--- src/rtl/fib_req_scheduler.sv ---
// fib_req_scheduler
//   Shares one iterative Fibonacci datapath (two W-bit registers and one adder)
//   among NREQ requesters. A round-robin arbiter grants one request at a time.
//   The block iterates n times and then returns F(n), the requester ID and an
//   overflow flag over a valid/ready response channel.
//
//   Build option: define FIB_SAT_EN to saturate resp_data to all ones whenever
//   the true F(n) does not fit in W bits. Without it, resp_data is F(n) mod 2^W.
//   resp_ovf is the same in both builds.
//
// Ports
//   clock       sole clock, rising edge
//   reset       asynchronous, active-high; clears all state
//   req_valid   [NREQ]     per-requester request valid
//   req_n       [NREQ*NW]  packed indices, requester i at [i*NW +: NW]
//   req_ready   [NREQ]     one-hot grant, only driven in IDLE
//   resp_valid  result available, held until resp_ready
//   resp_ready  consumer accepts the result
//   resp_id     [IDW]      requester the result belongs to
//   resp_data   [W]        F(n) (mod 2^W, or saturated with FIB_SAT_EN)
//   resp_ovf    true F(n) exceeded 2^W-1
//   busy        high in every state except IDLE
module fib_req_scheduler #(
    parameter int NREQ = 4,
    parameter int IDW  = 2,
    parameter int NW   = 8,
    parameter int W    = 20
) (
    input  logic              clock,
    input  logic              reset,
    input  logic [NREQ-1:0]   req_valid,
    input  logic [NREQ*NW-1:0] req_n,
    output logic [NREQ-1:0]   req_ready,
    output logic              resp_valid,
    input  logic              resp_ready,
    output logic [IDW-1:0]    resp_id,
    output logic [W-1:0]      resp_data,
    output logic              resp_ovf,
    output logic              busy
);

`ifdef FIB_SAT_EN
    localparam bit SAT_EN = 1'b1;
`else
    localparam bit SAT_EN = 1'b0;
`endif

    typedef enum logic [1:0] {
        IDLE = 2'd0,
        RUN  = 2'd1,
        DONE = 2'd2
    } state_t;

    state_t          state;
    state_t          state_nx;
    logic [IDW-1:0]  rr_ptr;
    logic [IDW-1:0]  cur_id;
    logic [NW-1:0]   cnt;
    logic [W-1:0]    a;
    logic [W-1:0]    b;
    logic            ovf_a;
    logic            ovf_b;
    logic [W:0]      sum;

    logic [NREQ-1:0] gnt;
    logic            gnt_any;
    logic [IDW-1:0]  gnt_id;
    logic [IDW-1:0]  rr_nx;
    logic [NW-1:0]   gnt_n;

    function automatic logic [W-1:0] sat_result(input logic [W-1:0] v, input logic ovf);
        if (SAT_EN && ovf)
            return {W{1'b1}};
        return v;
    endfunction

    // Round-robin search: priority k=0 is the requester at rr_ptr, then upward
    // modulo NREQ. The inner loop keeps every bit select on a constant index.
    always_comb begin
        gnt     = '0;
        gnt_any = 1'b0;
        gnt_id  = '0;
        rr_nx   = '0;
        gnt_n   = '0;
        if (state == IDLE) begin
            for (int k = 0; k < NREQ; k++) begin
                for (int i = 0; i < NREQ; i++) begin
                    if (!gnt_any && req_valid[i] && (i == (int'(rr_ptr) + k) % NREQ)) begin
                        gnt_any = 1'b1;
                        gnt[i]  = 1'b1;
                        gnt_id  = IDW'(i);
                        rr_nx   = IDW'((i + 1) % NREQ);
                        gnt_n   = req_n[i*NW +: NW];
                    end
                end
            end
        end
    end

    assign req_ready = gnt;
    assign busy      = (state != IDLE);

    // Carry-out of the shared adder feeds the overflow tracking of b.
    assign sum = {1'b0, a} + {1'b0, b};

    always_comb begin
        state_nx = state;
        case (state)
            IDLE:    if (gnt_any)      state_nx = RUN;
            RUN:     if (cnt == '0)    state_nx = DONE;
            DONE:    if (resp_ready)   state_nx = IDLE;
            default:                   state_nx = IDLE;
        endcase
    end

    always_ff @(posedge clock or posedge reset) begin
        if (reset)
            state <= IDLE;
        else
            state <= state_nx;
    end

    always_ff @(posedge clock or posedge reset) begin
        if (reset) begin
            rr_ptr     <= '0;
            cur_id     <= '0;
            cnt        <= '0;
            a          <= '0;
            b          <= '0;
            ovf_a      <= 1'b0;
            ovf_b      <= 1'b0;
            resp_valid <= 1'b0;
            resp_id    <= '0;
            resp_data  <= '0;
            resp_ovf   <= 1'b0;
        end else begin
            case (state)
                IDLE: begin
                    if (gnt_any) begin
                        cur_id <= gnt_id;
                        cnt    <= gnt_n;
                        a      <= '0;
                        b      <= W'(1);
                        ovf_a  <= 1'b0;
                        ovf_b  <= 1'b0;
                        rr_ptr <= rr_nx;
                    end
                end
                RUN: begin
                    if (cnt != '0) begin
                        a     <= b;
                        b     <= sum[W-1:0];
                        // b can overflow while a is still exact, so each
                        // register carries its own flag and the result uses a.
                        ovf_a <= ovf_b;
                        ovf_b <= ovf_b | sum[W] | ovf_a;
                        cnt   <= cnt - NW'(1);
                    end else begin
                        resp_data  <= sat_result(a, ovf_a);
                        resp_ovf   <= ovf_a;
                        resp_id    <= cur_id;
                        resp_valid <= 1'b1;
                    end
                end
                DONE: begin
                    if (resp_ready)
                        resp_valid <= 1'b0;
                end
                default: ;
            endcase
        end
    end

endmodule

--- config.mk ---
export PLATFORM = asap7
export DESIGN_NAME = fib_req_scheduler
export DESIGN_NICKNAME = d
export VERILOG_FILES = /design/src/rtl/fib_req_scheduler.sv
export SDC_FILE = /design/constraint.sdc
export NUM_CORES = 1
export LEC_CHECK = 0
export BUFFER_PORTS_ARGS = -buffer_cell BUFx2_ASAP7_75t_R
export CAP_MARGIN = 20
export CORE_UTILIZATION = 53
export CORNER = TC
export DETAILED_ROUTE_END_ITERATION = 10
export PLACE_DENSITY_LB_ADDON = 0.3
export SETUP_SLACK_MARGIN = 5.0
export SYNTH_ARGS = -nofsm -noshare
export SYNTH_HDL_FRONTEND = slang
export SYNTH_SLANG_ARGS = --single-unit
--- constraint.sdc ---
# times in ps, capacitances in fF
create_clock -name clock -period 460 [get_ports clock]
set_input_delay 69 -clock clock [delete_from_list [all_inputs] [get_ports clock]]
set_output_delay 69 -clock clock [all_outputs]
set_load 0.5 [all_outputs]
==> results.toml, run 1 <==
[setup_path]
start_kind = "flip-flop"
slowest_delay_ps = 67
end_kind = "flip-flop"
worstSetupPathDepth = 14
cp_max_fo = 3
crit_buf_inv = 1
rr_worst_depth = 14
cp_cell_sequence = "OA211x2 -> OR3x1 -> INVx2 -> FAx1 -> MAJx2 -> AO21x1 -> AO221x1 -> OA31x2 -> OA222x2 -> MAJx2 -> MAJx2 -> XOR2x2 -> AND3x1 -> AO21x2"
timing.critical_path.mode_cell = "MAJx2"
crit_family = "compound AO/OA/AOI/OAI gates"
path_class = "flip-flop to flip-flop"
arrival_ps = 543
cpMaxStageDelayCell = "DFFASRHQNx1"
required_ps = 508

[timing]
hold_viol_final = 0
grt_setup_unrepaired = "true"
setup_slack_ps = -35.18
fin_crit_ps = 495.2
fmax_ghz = 2.019
setup_tns_ps = -51.20
tightest_slew_ps = 189.7
setup_viol = 2
slew_headroom_pct = 40.71
finalCritPeriodShare_pct = 107.6
skew_ps = 3.961
slew_viol_final = 0

[placed_design]
gp_congestion = 0.5180
dp_hpwl_um = 978.2
io_buffer_count = 67
place_area_um2 = 83.44

[routing]
ant_nets = 0
wl_mm = 1.371
vias = 5243
firstDrtPassIters = 4
via_per_inst = 6.944
drt_iter0_markers = 127
wl_per_cell_um = 1.816
drcViolationCount = 0

[floorplan]
coreArea_um2 = 136.0
start_util_pct = 53.87
ios = 68
dieWidth_um = 13.76
die_h_um = 13.76
rows = 43
dieArea_um2 = 189.3

[power_and_ir_drop]
p_per_area_mw_per_mm2 = 19140
vdd_drop_max_mv = 6.060
p_int_w = 0.001027
leakagePower_nw = 59.75
share_comb_of_total_power_pct = 61.2
switching_share_pct = 37.46
clockPowerShare_pct = 8.8
seq_power_share_pct = 30.0
p_switching_w = 0.0006152

[cts]
ctsLongestPathBuffers = 2
tritoncts = "built"
numCtsBuffers = 9
ctsRootBufferMaster = "BUFx4"
cts.sinks = 80
postCtsHoldBufs = 0
cts_max_level = 3
clkSlewWorstSetupHoldPaths_ps = 25
insertion_delay_ps = 65

[finish]
diodes = 0
seqCellArea_um2 = 30.33
fin_area_um2 = 85.83
drive_gt1_share_pct = 37.82
fillCellCount = 726
area_growth_pct = 17.11
final_util_pct = 63.09
finish.net_count = 705
multi_input_area_um2 = 37.63

[global_route]
gr-total-overflow = 0
use_m4_pct = 2.879
use_m2_pct = 19.86
grt_pass1_wl_mm = 2.342
use_m3_pct = 19.47
grt_pass1_vias = 5112
busiest_layer = "M2"
grt_max_degree = 43
track_usage_pct = 9.343

[logic_synthesis]
synth_top_cell_area_share_pct = 41.38
synth.most_common_cell = "DFFASRHQNx1"
synth-seq-cells = 80
yosys-top-cells-count = "DFFASRHQNx1, INVx1, OA21x2"
yosysUniqueCellTypes = 36
synthFlopType = "DFFASRHQNx1"
synth_area_leaders = "DFFASRHQNx1, OA21x2, XOR2x2"
syn_area_per_cell_um2 = 0.1423
synthesis.area_um2 = 73.29
synth_seq_area_share_pct = 41.38
syn_inst = 515
yosys.area.top_type = "DFFASRHQNx1"
synth-async-reset-ratio_pct = 100.0
yosys_warnings = 1

[run_status]
status = "finished with violations"
violations = "negative setup slack"

[job]
cap_violations = 0

[worst_hold_path]
hold_class = "primary input to asynchronous set/reset pin"
metal layers:
metal	vias up	wire length (µm)
M5	0	51
M6	0	0
M3	288	706
M7	-	0
M1	1977	-
M4	54	133
M2	2924	479
power by group through the flow:
stage | Clock (W) | Combinational, W | Sequential [W]
after floorplan | 0 | 0.000903 | 0.000461
after global placement | 0 | 0.000973 | 0.000496
after detailed placement | 0 | 0.000985 | 0.000499
after CTS | 0.000146 | 0.000997 | 0.000493
after global routing | 0.000153 | 0.00105 | 0.000503
final | 0.000145 | 0.00100 | 0.000493
final cells by class:
class / count / area share [%]
Clock buffer: 13 / 1.987
Tie cell: 80 / 4.077
Multi-Input combinational cell: 344 / 43.84
Tap cell: 86 / 2.922
Sequential cell: 80 / 35.33
Timing Repair Buffer: 94 / 8.714
Clock inverter: 3 / 0.2718
Inverter: 55 / 2.854
state kept, by name, indices dropped and copies added (netlist names), 2 cells and up:
name       cells
b             20
resp_id        2
cnt            8
a             20
cur_id         2
rr_ptr         2
state          2
resp_data     20
timing repair:
action / 4_1_cts / 5_1_grt
endpoints found under the hold margin: 0 / 0
setup buffers: 3 / 2
gates cloned: 0 / 0
pin swaps: 1 / 2
setup endpoints to repair: 2 / 3
gates resized for setup: 0 / 1
path summary, 6_finish.rpt:
check	startpoint	endpoint	slack (ps)
setup / recovery	b[1]	b[18]	-35
hold / removal	reset	resp_data[8]	40
setup reg to reg	b[1]	b[18]	-35
hold reg to reg	ovf_a	ovf_a	63
max in group asynchronous	reset	a[17]	310
min in group clock	resp_ready	state[1]	43
metrics by stage:
step                      cells  power, W  setup slack, ps  hold slack [ps]
after floorplan             594  0.001364           -46.74            59.68
after global placement      734  0.001469           -25.08            62.42
after detailed placement    734  0.001485           -30.46            63.38
after CTS                   753  0.001636           -34.06            40.63
after global routing        755  0.001710           -46.87            39.00
final                       755  0.001642           -35.18            40.46
cell usage in the layout, fill, tap and decap left out, drive strengths merged, types with 5 or more instances in the layout:
master       n
BUF        107
DFFASRHQN   80
TIEHI       80
INV         58
OA21        53
NAND2       42
AO21        38
OR3         34
OAI21       31
XOR2        26
AO221       19
AND3        15
OR2         15
MAJ         15
AND2        13
OAI22        9
OA211        6
XNOR2        6
NOR2         5
AOI21        5
cells by family (layout without fill, tap and decap cells):
logic type | count (synthesis) | after routing | share of synthesized area (%)
xor+xnor | 32 | 32 | 7.002
fa+ha+maj | 17 | 17 | 3.262
buf+inv | 90 | 165 | 7.221
simple gates | 128 | 128 | 15.46
flops | 80 | 80 | 41.38
compound gates | 167 | 167 | 25.62
other cells | 1 | 80 | 0.05968
No activity file was read; power rests on OpenSTA's default activity.
==> run 2, diff against run 1 <==
clock period = 400 ps   (was 460 ps; I/O delays follow)
==> results.toml, run 2 (synthesized netlist as in run 1, its figures left out) <==
[timing]
finalCritPeriodShare_pct = 123.2
tightest_slew_ps = 186.9
fin_crit_ps = 492.9
skew_ps = 4.507
grt_setup_unrepaired = "true"
fmax_ghz = 2.029
setup_viol = 6
slew_headroom_pct = 41.60
slew_viol_final = 0
setup_tns_ps = -251.9
setup_slack_ps = -92.86
hold_viol_final = 0

[cts]
tritoncts = "built"
postCtsHoldBufs = 0
numCtsBuffers = 9
clkSlewWorstSetupHoldPaths_ps = 24
cts_max_level = 3
ctsLongestPathBuffers = 2
insertion_delay_ps = 64
cts.sinks = 80
ctsRootBufferMaster = "BUFx4"

[setup_path]
slowest_delay_ps = 71
cpMaxStageDelayCell = "DFFASRHQNx1"
path_class = "flip-flop to flip-flop"
timing.critical_path.mode_cell = "MAJx2"
required_ps = 447
cp_cell_sequence = "OA222x2 -> OR3x1 -> INVx1 -> FAx1 -> MAJx2 -> AO21x1 -> AO221x1 -> OA31x2 -> OA222x2 -> MAJx2 -> MAJx2 -> XOR2x2 -> AND3x1 -> AO21x2"
start_kind = "flip-flop"
end_kind = "flip-flop"
cp_max_fo = 4
arrival_ps = 540

[global_route]
grt_max_degree = 41
grt_pass1_wl_mm = 2.365
track_usage_pct = 9.379
gr-total-overflow = 0
grt_pass1_vias = 5251

[floorplan]
dieWidth_um = 13.76
ios = 68
coreArea_um2 = 136.0
dieArea_um2 = 189.3
start_util_pct = 53.87
die_h_um = 13.76
rows = 43

[finish]
finish.net_count = 728
top_regs = "a (20), b (20), resp_data (20)"
mostFrequentLayoutCells = "DFFASRHQNx1, TIEHIx1, BUFx2, INVx1, OA21x2"
fin_area_um2 = 87.25
drive_gt1_share_pct = 39.62
diodes = 0
area_growth_pct = 19.04
final_util_pct = 64.13

[worst_hold_path]
hold_class = "primary input to asynchronous set/reset pin"

[routing]
vias = 5373
drcViolationCount = 0
drt_iter0_markers = 117
wl_mm = 1.404
ant_nets = 0
via_per_inst = 6.933
wl_per_cell_um = 1.812
firstDrtPassIters = 4

[placed_design]
gp_congestion = 0.5236
io_buffer_count = 67
place_area_um2 = 84.72
dp_hpwl_mm = 1.028

[power_and_ir_drop]
power_w = 0.001927
vdd_drop_max_mv = 7.023
leakagePower_nw = 61.43
p_per_area_mw_per_mm2 = 22080

[run_status]
violations = "negative setup slack"
status = "finished with violations"

[job]
cap_violations = 0
==> run 2: critical path: cells and delay by family (launching register included) <==
kind	cells	cell delay [ps]
buffers and inverters	1	16
adders and majority gates	4	117
xor gates and xnor gates	1	36
and+or+nand+nor	2	58
AOI/OAI and AO/OA	6	177
DFF	1	71
==> run 2: final cells by class <==
| class | instances | area [µm²] |
|---|---|---|
| Fill cell | 710 | 48.80 |
| Clock buffer | 10 | 1.123 |
| Tie cell | 80 | 3.499 |
| Multi-Input combinational cell | 344 | 37.69 |
| Tap cell | 86 | 2.508 |
| Inverter | 55 | 2.435 |
| Timing Repair Buffer | 117 | 9.433 |
| Clock inverter | 3 | 0.2333 |
| Sequential cell | 80 | 30.33 |
==> run 2: path summary, 6_finish.rpt <==
check | from | end | slack, ps | cells after the start
worst max-delay path | a[2] | b[18] | -93 | 14
worst min-delay path | reset | a[8] | 29 | 2
worst max register to register | a[2] | b[18] | -93 | 14
worst min register to register | ovf_a | ovf_a | 62 | 1
max in group asynchronous | reset | b[3] | 261 | 3
min in group clock | resp_ready | state[1] | 35 | 4
==> run 2: timing repair <==
item | CTS | global route
pin swaps | 10 | 12
setup buffers | 6 | 6
endpoints found under the setup margin | 6 | 10
resized for setup | 0 | 2
==> run 2: layer usage <==
metal  track usage [%]  wire [µm]  vias up
M2               20.17        500     2980
M4               2.506        126       51
M5               3.156         50        0
M3               19.96        727      322
M6                   0          0        0
M1                   -          -     2020
M7                   0          0        -
==> run 2: power by group <==
| part | internal (W) | switching [W] | total (W) |
|---|---|---|---|
| logic | 0.000729 | 0.000523 | 0.00125 |
| clock network | 0.0000543 | 0.0000795 | 0.000134 |
| registers | 0.000421 | 0.000119 | 0.000541 |
==> run 2: through the flow <==
step / instances / hold WS [ps] / setup WS (ps)
finish: 775 / 28.76 / -92.86
detailed placement: 750 / 63.14 / -93.12
floorplan: 594 / 59.68 / -106.7
CTS: 769 / 33.12 / -94.02
global route: 775 / 28.89 / -104.2
global placement: 750 / 62.74 / -83.47
==> run 3, diff against run 2 <==
CORE_UTILIZATION = 50   (was 53)
==> results.toml, run 3 (synthesized netlist as in run 1, its figures left out) <==
[run_status]
status = "finished with violations"
violations = "negative setup slack"

[cts]
numCtsBuffers = 9
ctsRootBufferMaster = "BUFx4"
clkSlewWorstSetupHoldPaths_ps = 24
ctsLongestPathBuffers = 2
insertion_delay_ps = 65
tritoncts = "built"
cts.sinks = 80
cts_max_level = 3

[timing]
setup_tns_ps = -238.7
skew_ps = 4.065
fmax_ghz = 2.011
slew_headroom_pct = 49.62
grt_setup_unrepaired = "true"
slew_viol_final = 0
finalCritPeriodShare_pct = 124.3
hold_viol_final = 0
tightest_slew_ps = 161.2
setup_slack_ps = -97.36
fin_hold_ws_ps = 25.28
fin_crit_ps = 497.4
setup_viol = 5

[setup_path]
end_kind = "flip-flop"
worstSetupStartpoint = "b[1]"
cp_cell_sequence = "OA211x2 -> OR3x1 -> INVx1 -> FAx1 -> MAJx2 -> AO21x1 -> AO221x1 -> OA31x2 -> OA222x2 -> MAJx2 -> MAJx2 -> XOR2x2 -> AND3x1 -> AO21x2"
path_class = "flip-flop to flip-flop"
required_ps = 448
arrival_ps = 545
start_kind = "flip-flop"
cpMaxStageDelayCell = "DFFASRHQNx1"
r2r_end = "b[18]"
timing.critical_path.mode_cell = "MAJx2"
cp_max_fo = 3
slowest_delay_ps = 67
rr_worst_depth = 14
r2r-start = "b[1]"
critPathCapture = "b[18]"
regToRegSetupSlack_ps = -97

[routing]
wl_mm = 1.408
via_per_inst = 6.866
firstDrtPassIters = 5
ant_nets = 0
wl_per_cell_um = 1.812
drcViolationCount = 0
vias = 5335
drt_iter0_markers = 145

[placed_design]
io_buffer_count = 67
dp_hpwl_mm = 1.015
gp_congestion = 0.5241

[finish]
area_growth_pct = 19.47
final_util_pct = 61.21
diodes = 0
finish.net_count = 726
top_regs = "a (20), b (20), resp_data (20)"
drive_gt1_share_pct = 39.62
mostFrequentLayoutCells = "DFFASRHQNx1, TIEHIx1, BUFx2, INVx1, OA21x2"

[floorplan]
dieWidth_um = 14.11
rows = 44
start_util_pct = 51.23
dieArea_um2 = 199.0
ios = 68
coreArea_um2 = 143.1
die_h_um = 14.11

[worst_hold_path]
hold_class = "primary input to asynchronous set/reset pin"

[global_route]
gr-total-overflow = 0
track_usage_pct = 9.184
grt_pass1_wl_mm = 2.368
grt_max_degree = 47
grt_pass1_vias = 5173

[power_and_ir_drop]
vdd_drop_max_mv = 4.995
leakagePower_nw = 62.02
p_per_area_mw_per_mm2 = 22110

[job]
cap_violations = 0
[run 3: cell types whose count changed in the layout (fill, tap and decap cells not counted), sizes merged]
cell,before,now
BUF,127,128
INV,58,57
[run 3: metrics by stage]
| step | power [W] | setup slack, ps | cells | area [µm²] |
|---|---|---|---|---|
| finish | 0.001936 | -97.36 | 777 | 87.57 |
| global route | 0.002014 | -109.2 | 777 | 87.57 |
| CTS | 0.001918 | -96.27 | 773 | 87.16 |
| floorplan | 0.001568 | -106.7 | 594 | 76.75 |
| detailed placement | 0.001747 | -91.41 | 753 | 84.99 |
| global placement | 0.001728 | -84.06 | 753 | 84.99 |
[run 3: final cells by class]
type	instances	area [µm²]
clock buffer	13	1.516
clock inverter	2	0.1604
fill	788	55.49
inverter	55	2.435
multi-input combinational	344	37.69
sequential	80	30.33
tap	88	2.566
tie	80	3.499
timing repair buffer	115	9.375
[run 3: how the worst min path moves through the flow]
stage	from	to	slack, ps	cells past startpoint
2_1_floorplan	ovf_a	ovf_a	60	1
3_3_place_gp	ovf_a	ovf_a	63	1
3_5_place_dp	ovf_a	ovf_a	63	1
4_1_cts	reset	resp_data[1]	24	2
5_1_grt	reset	resp_data[0]	25	2
6_report	reset	resp_data[0]	25	2
[run 3: repair_timing]
item,in CTS,in global routing
gates resized for setup,1,1
endpoints found under the setup margin,5,9
setup buffers,5,5
pin swaps,12,7
hold buffers,0,0
[run 3: layer usage]
| metal | vias to the layer above | share of wire [%] | wire, µm | track usage [%] |
|---|---|---|---|---|
| M1 | 2018 | - | - | - |
| M2 | 2953 | 36 | 505 | 20.11 |
| M3 | 301 | 51 | 720 | 18.88 |
| M4 | 63 | 9.2 | 129 | 2.570 |
| M5 | 0 | 3.7 | 52 | 3.252 |
| M6 | 0 | 0 | 0 | 0 |
| M7 | - | 0 | 0 | 0 |
[run 3: where the power goes]
part | total, W | leakage, nW | switching, W | internal (W)
clock | 0.000151 | 2.04 | 0.0000806 | 0.0000700
combinational | 0.00125 | 45.5 | 0.000523 | 0.000724
sequential | 0.000539 | 14.5 | 0.000117 | 0.000421
[run 3: worst max-delay path: cells and delay by family, from the launching register on]
family / cells / cell delay, ps
buf+inv: 1 / 14
xor+xnor: 1 / 37
fa+ha+maj: 4 / 121
simple gates: 2 / 57
compound gates: 6 / 183
flops: 1 / 67
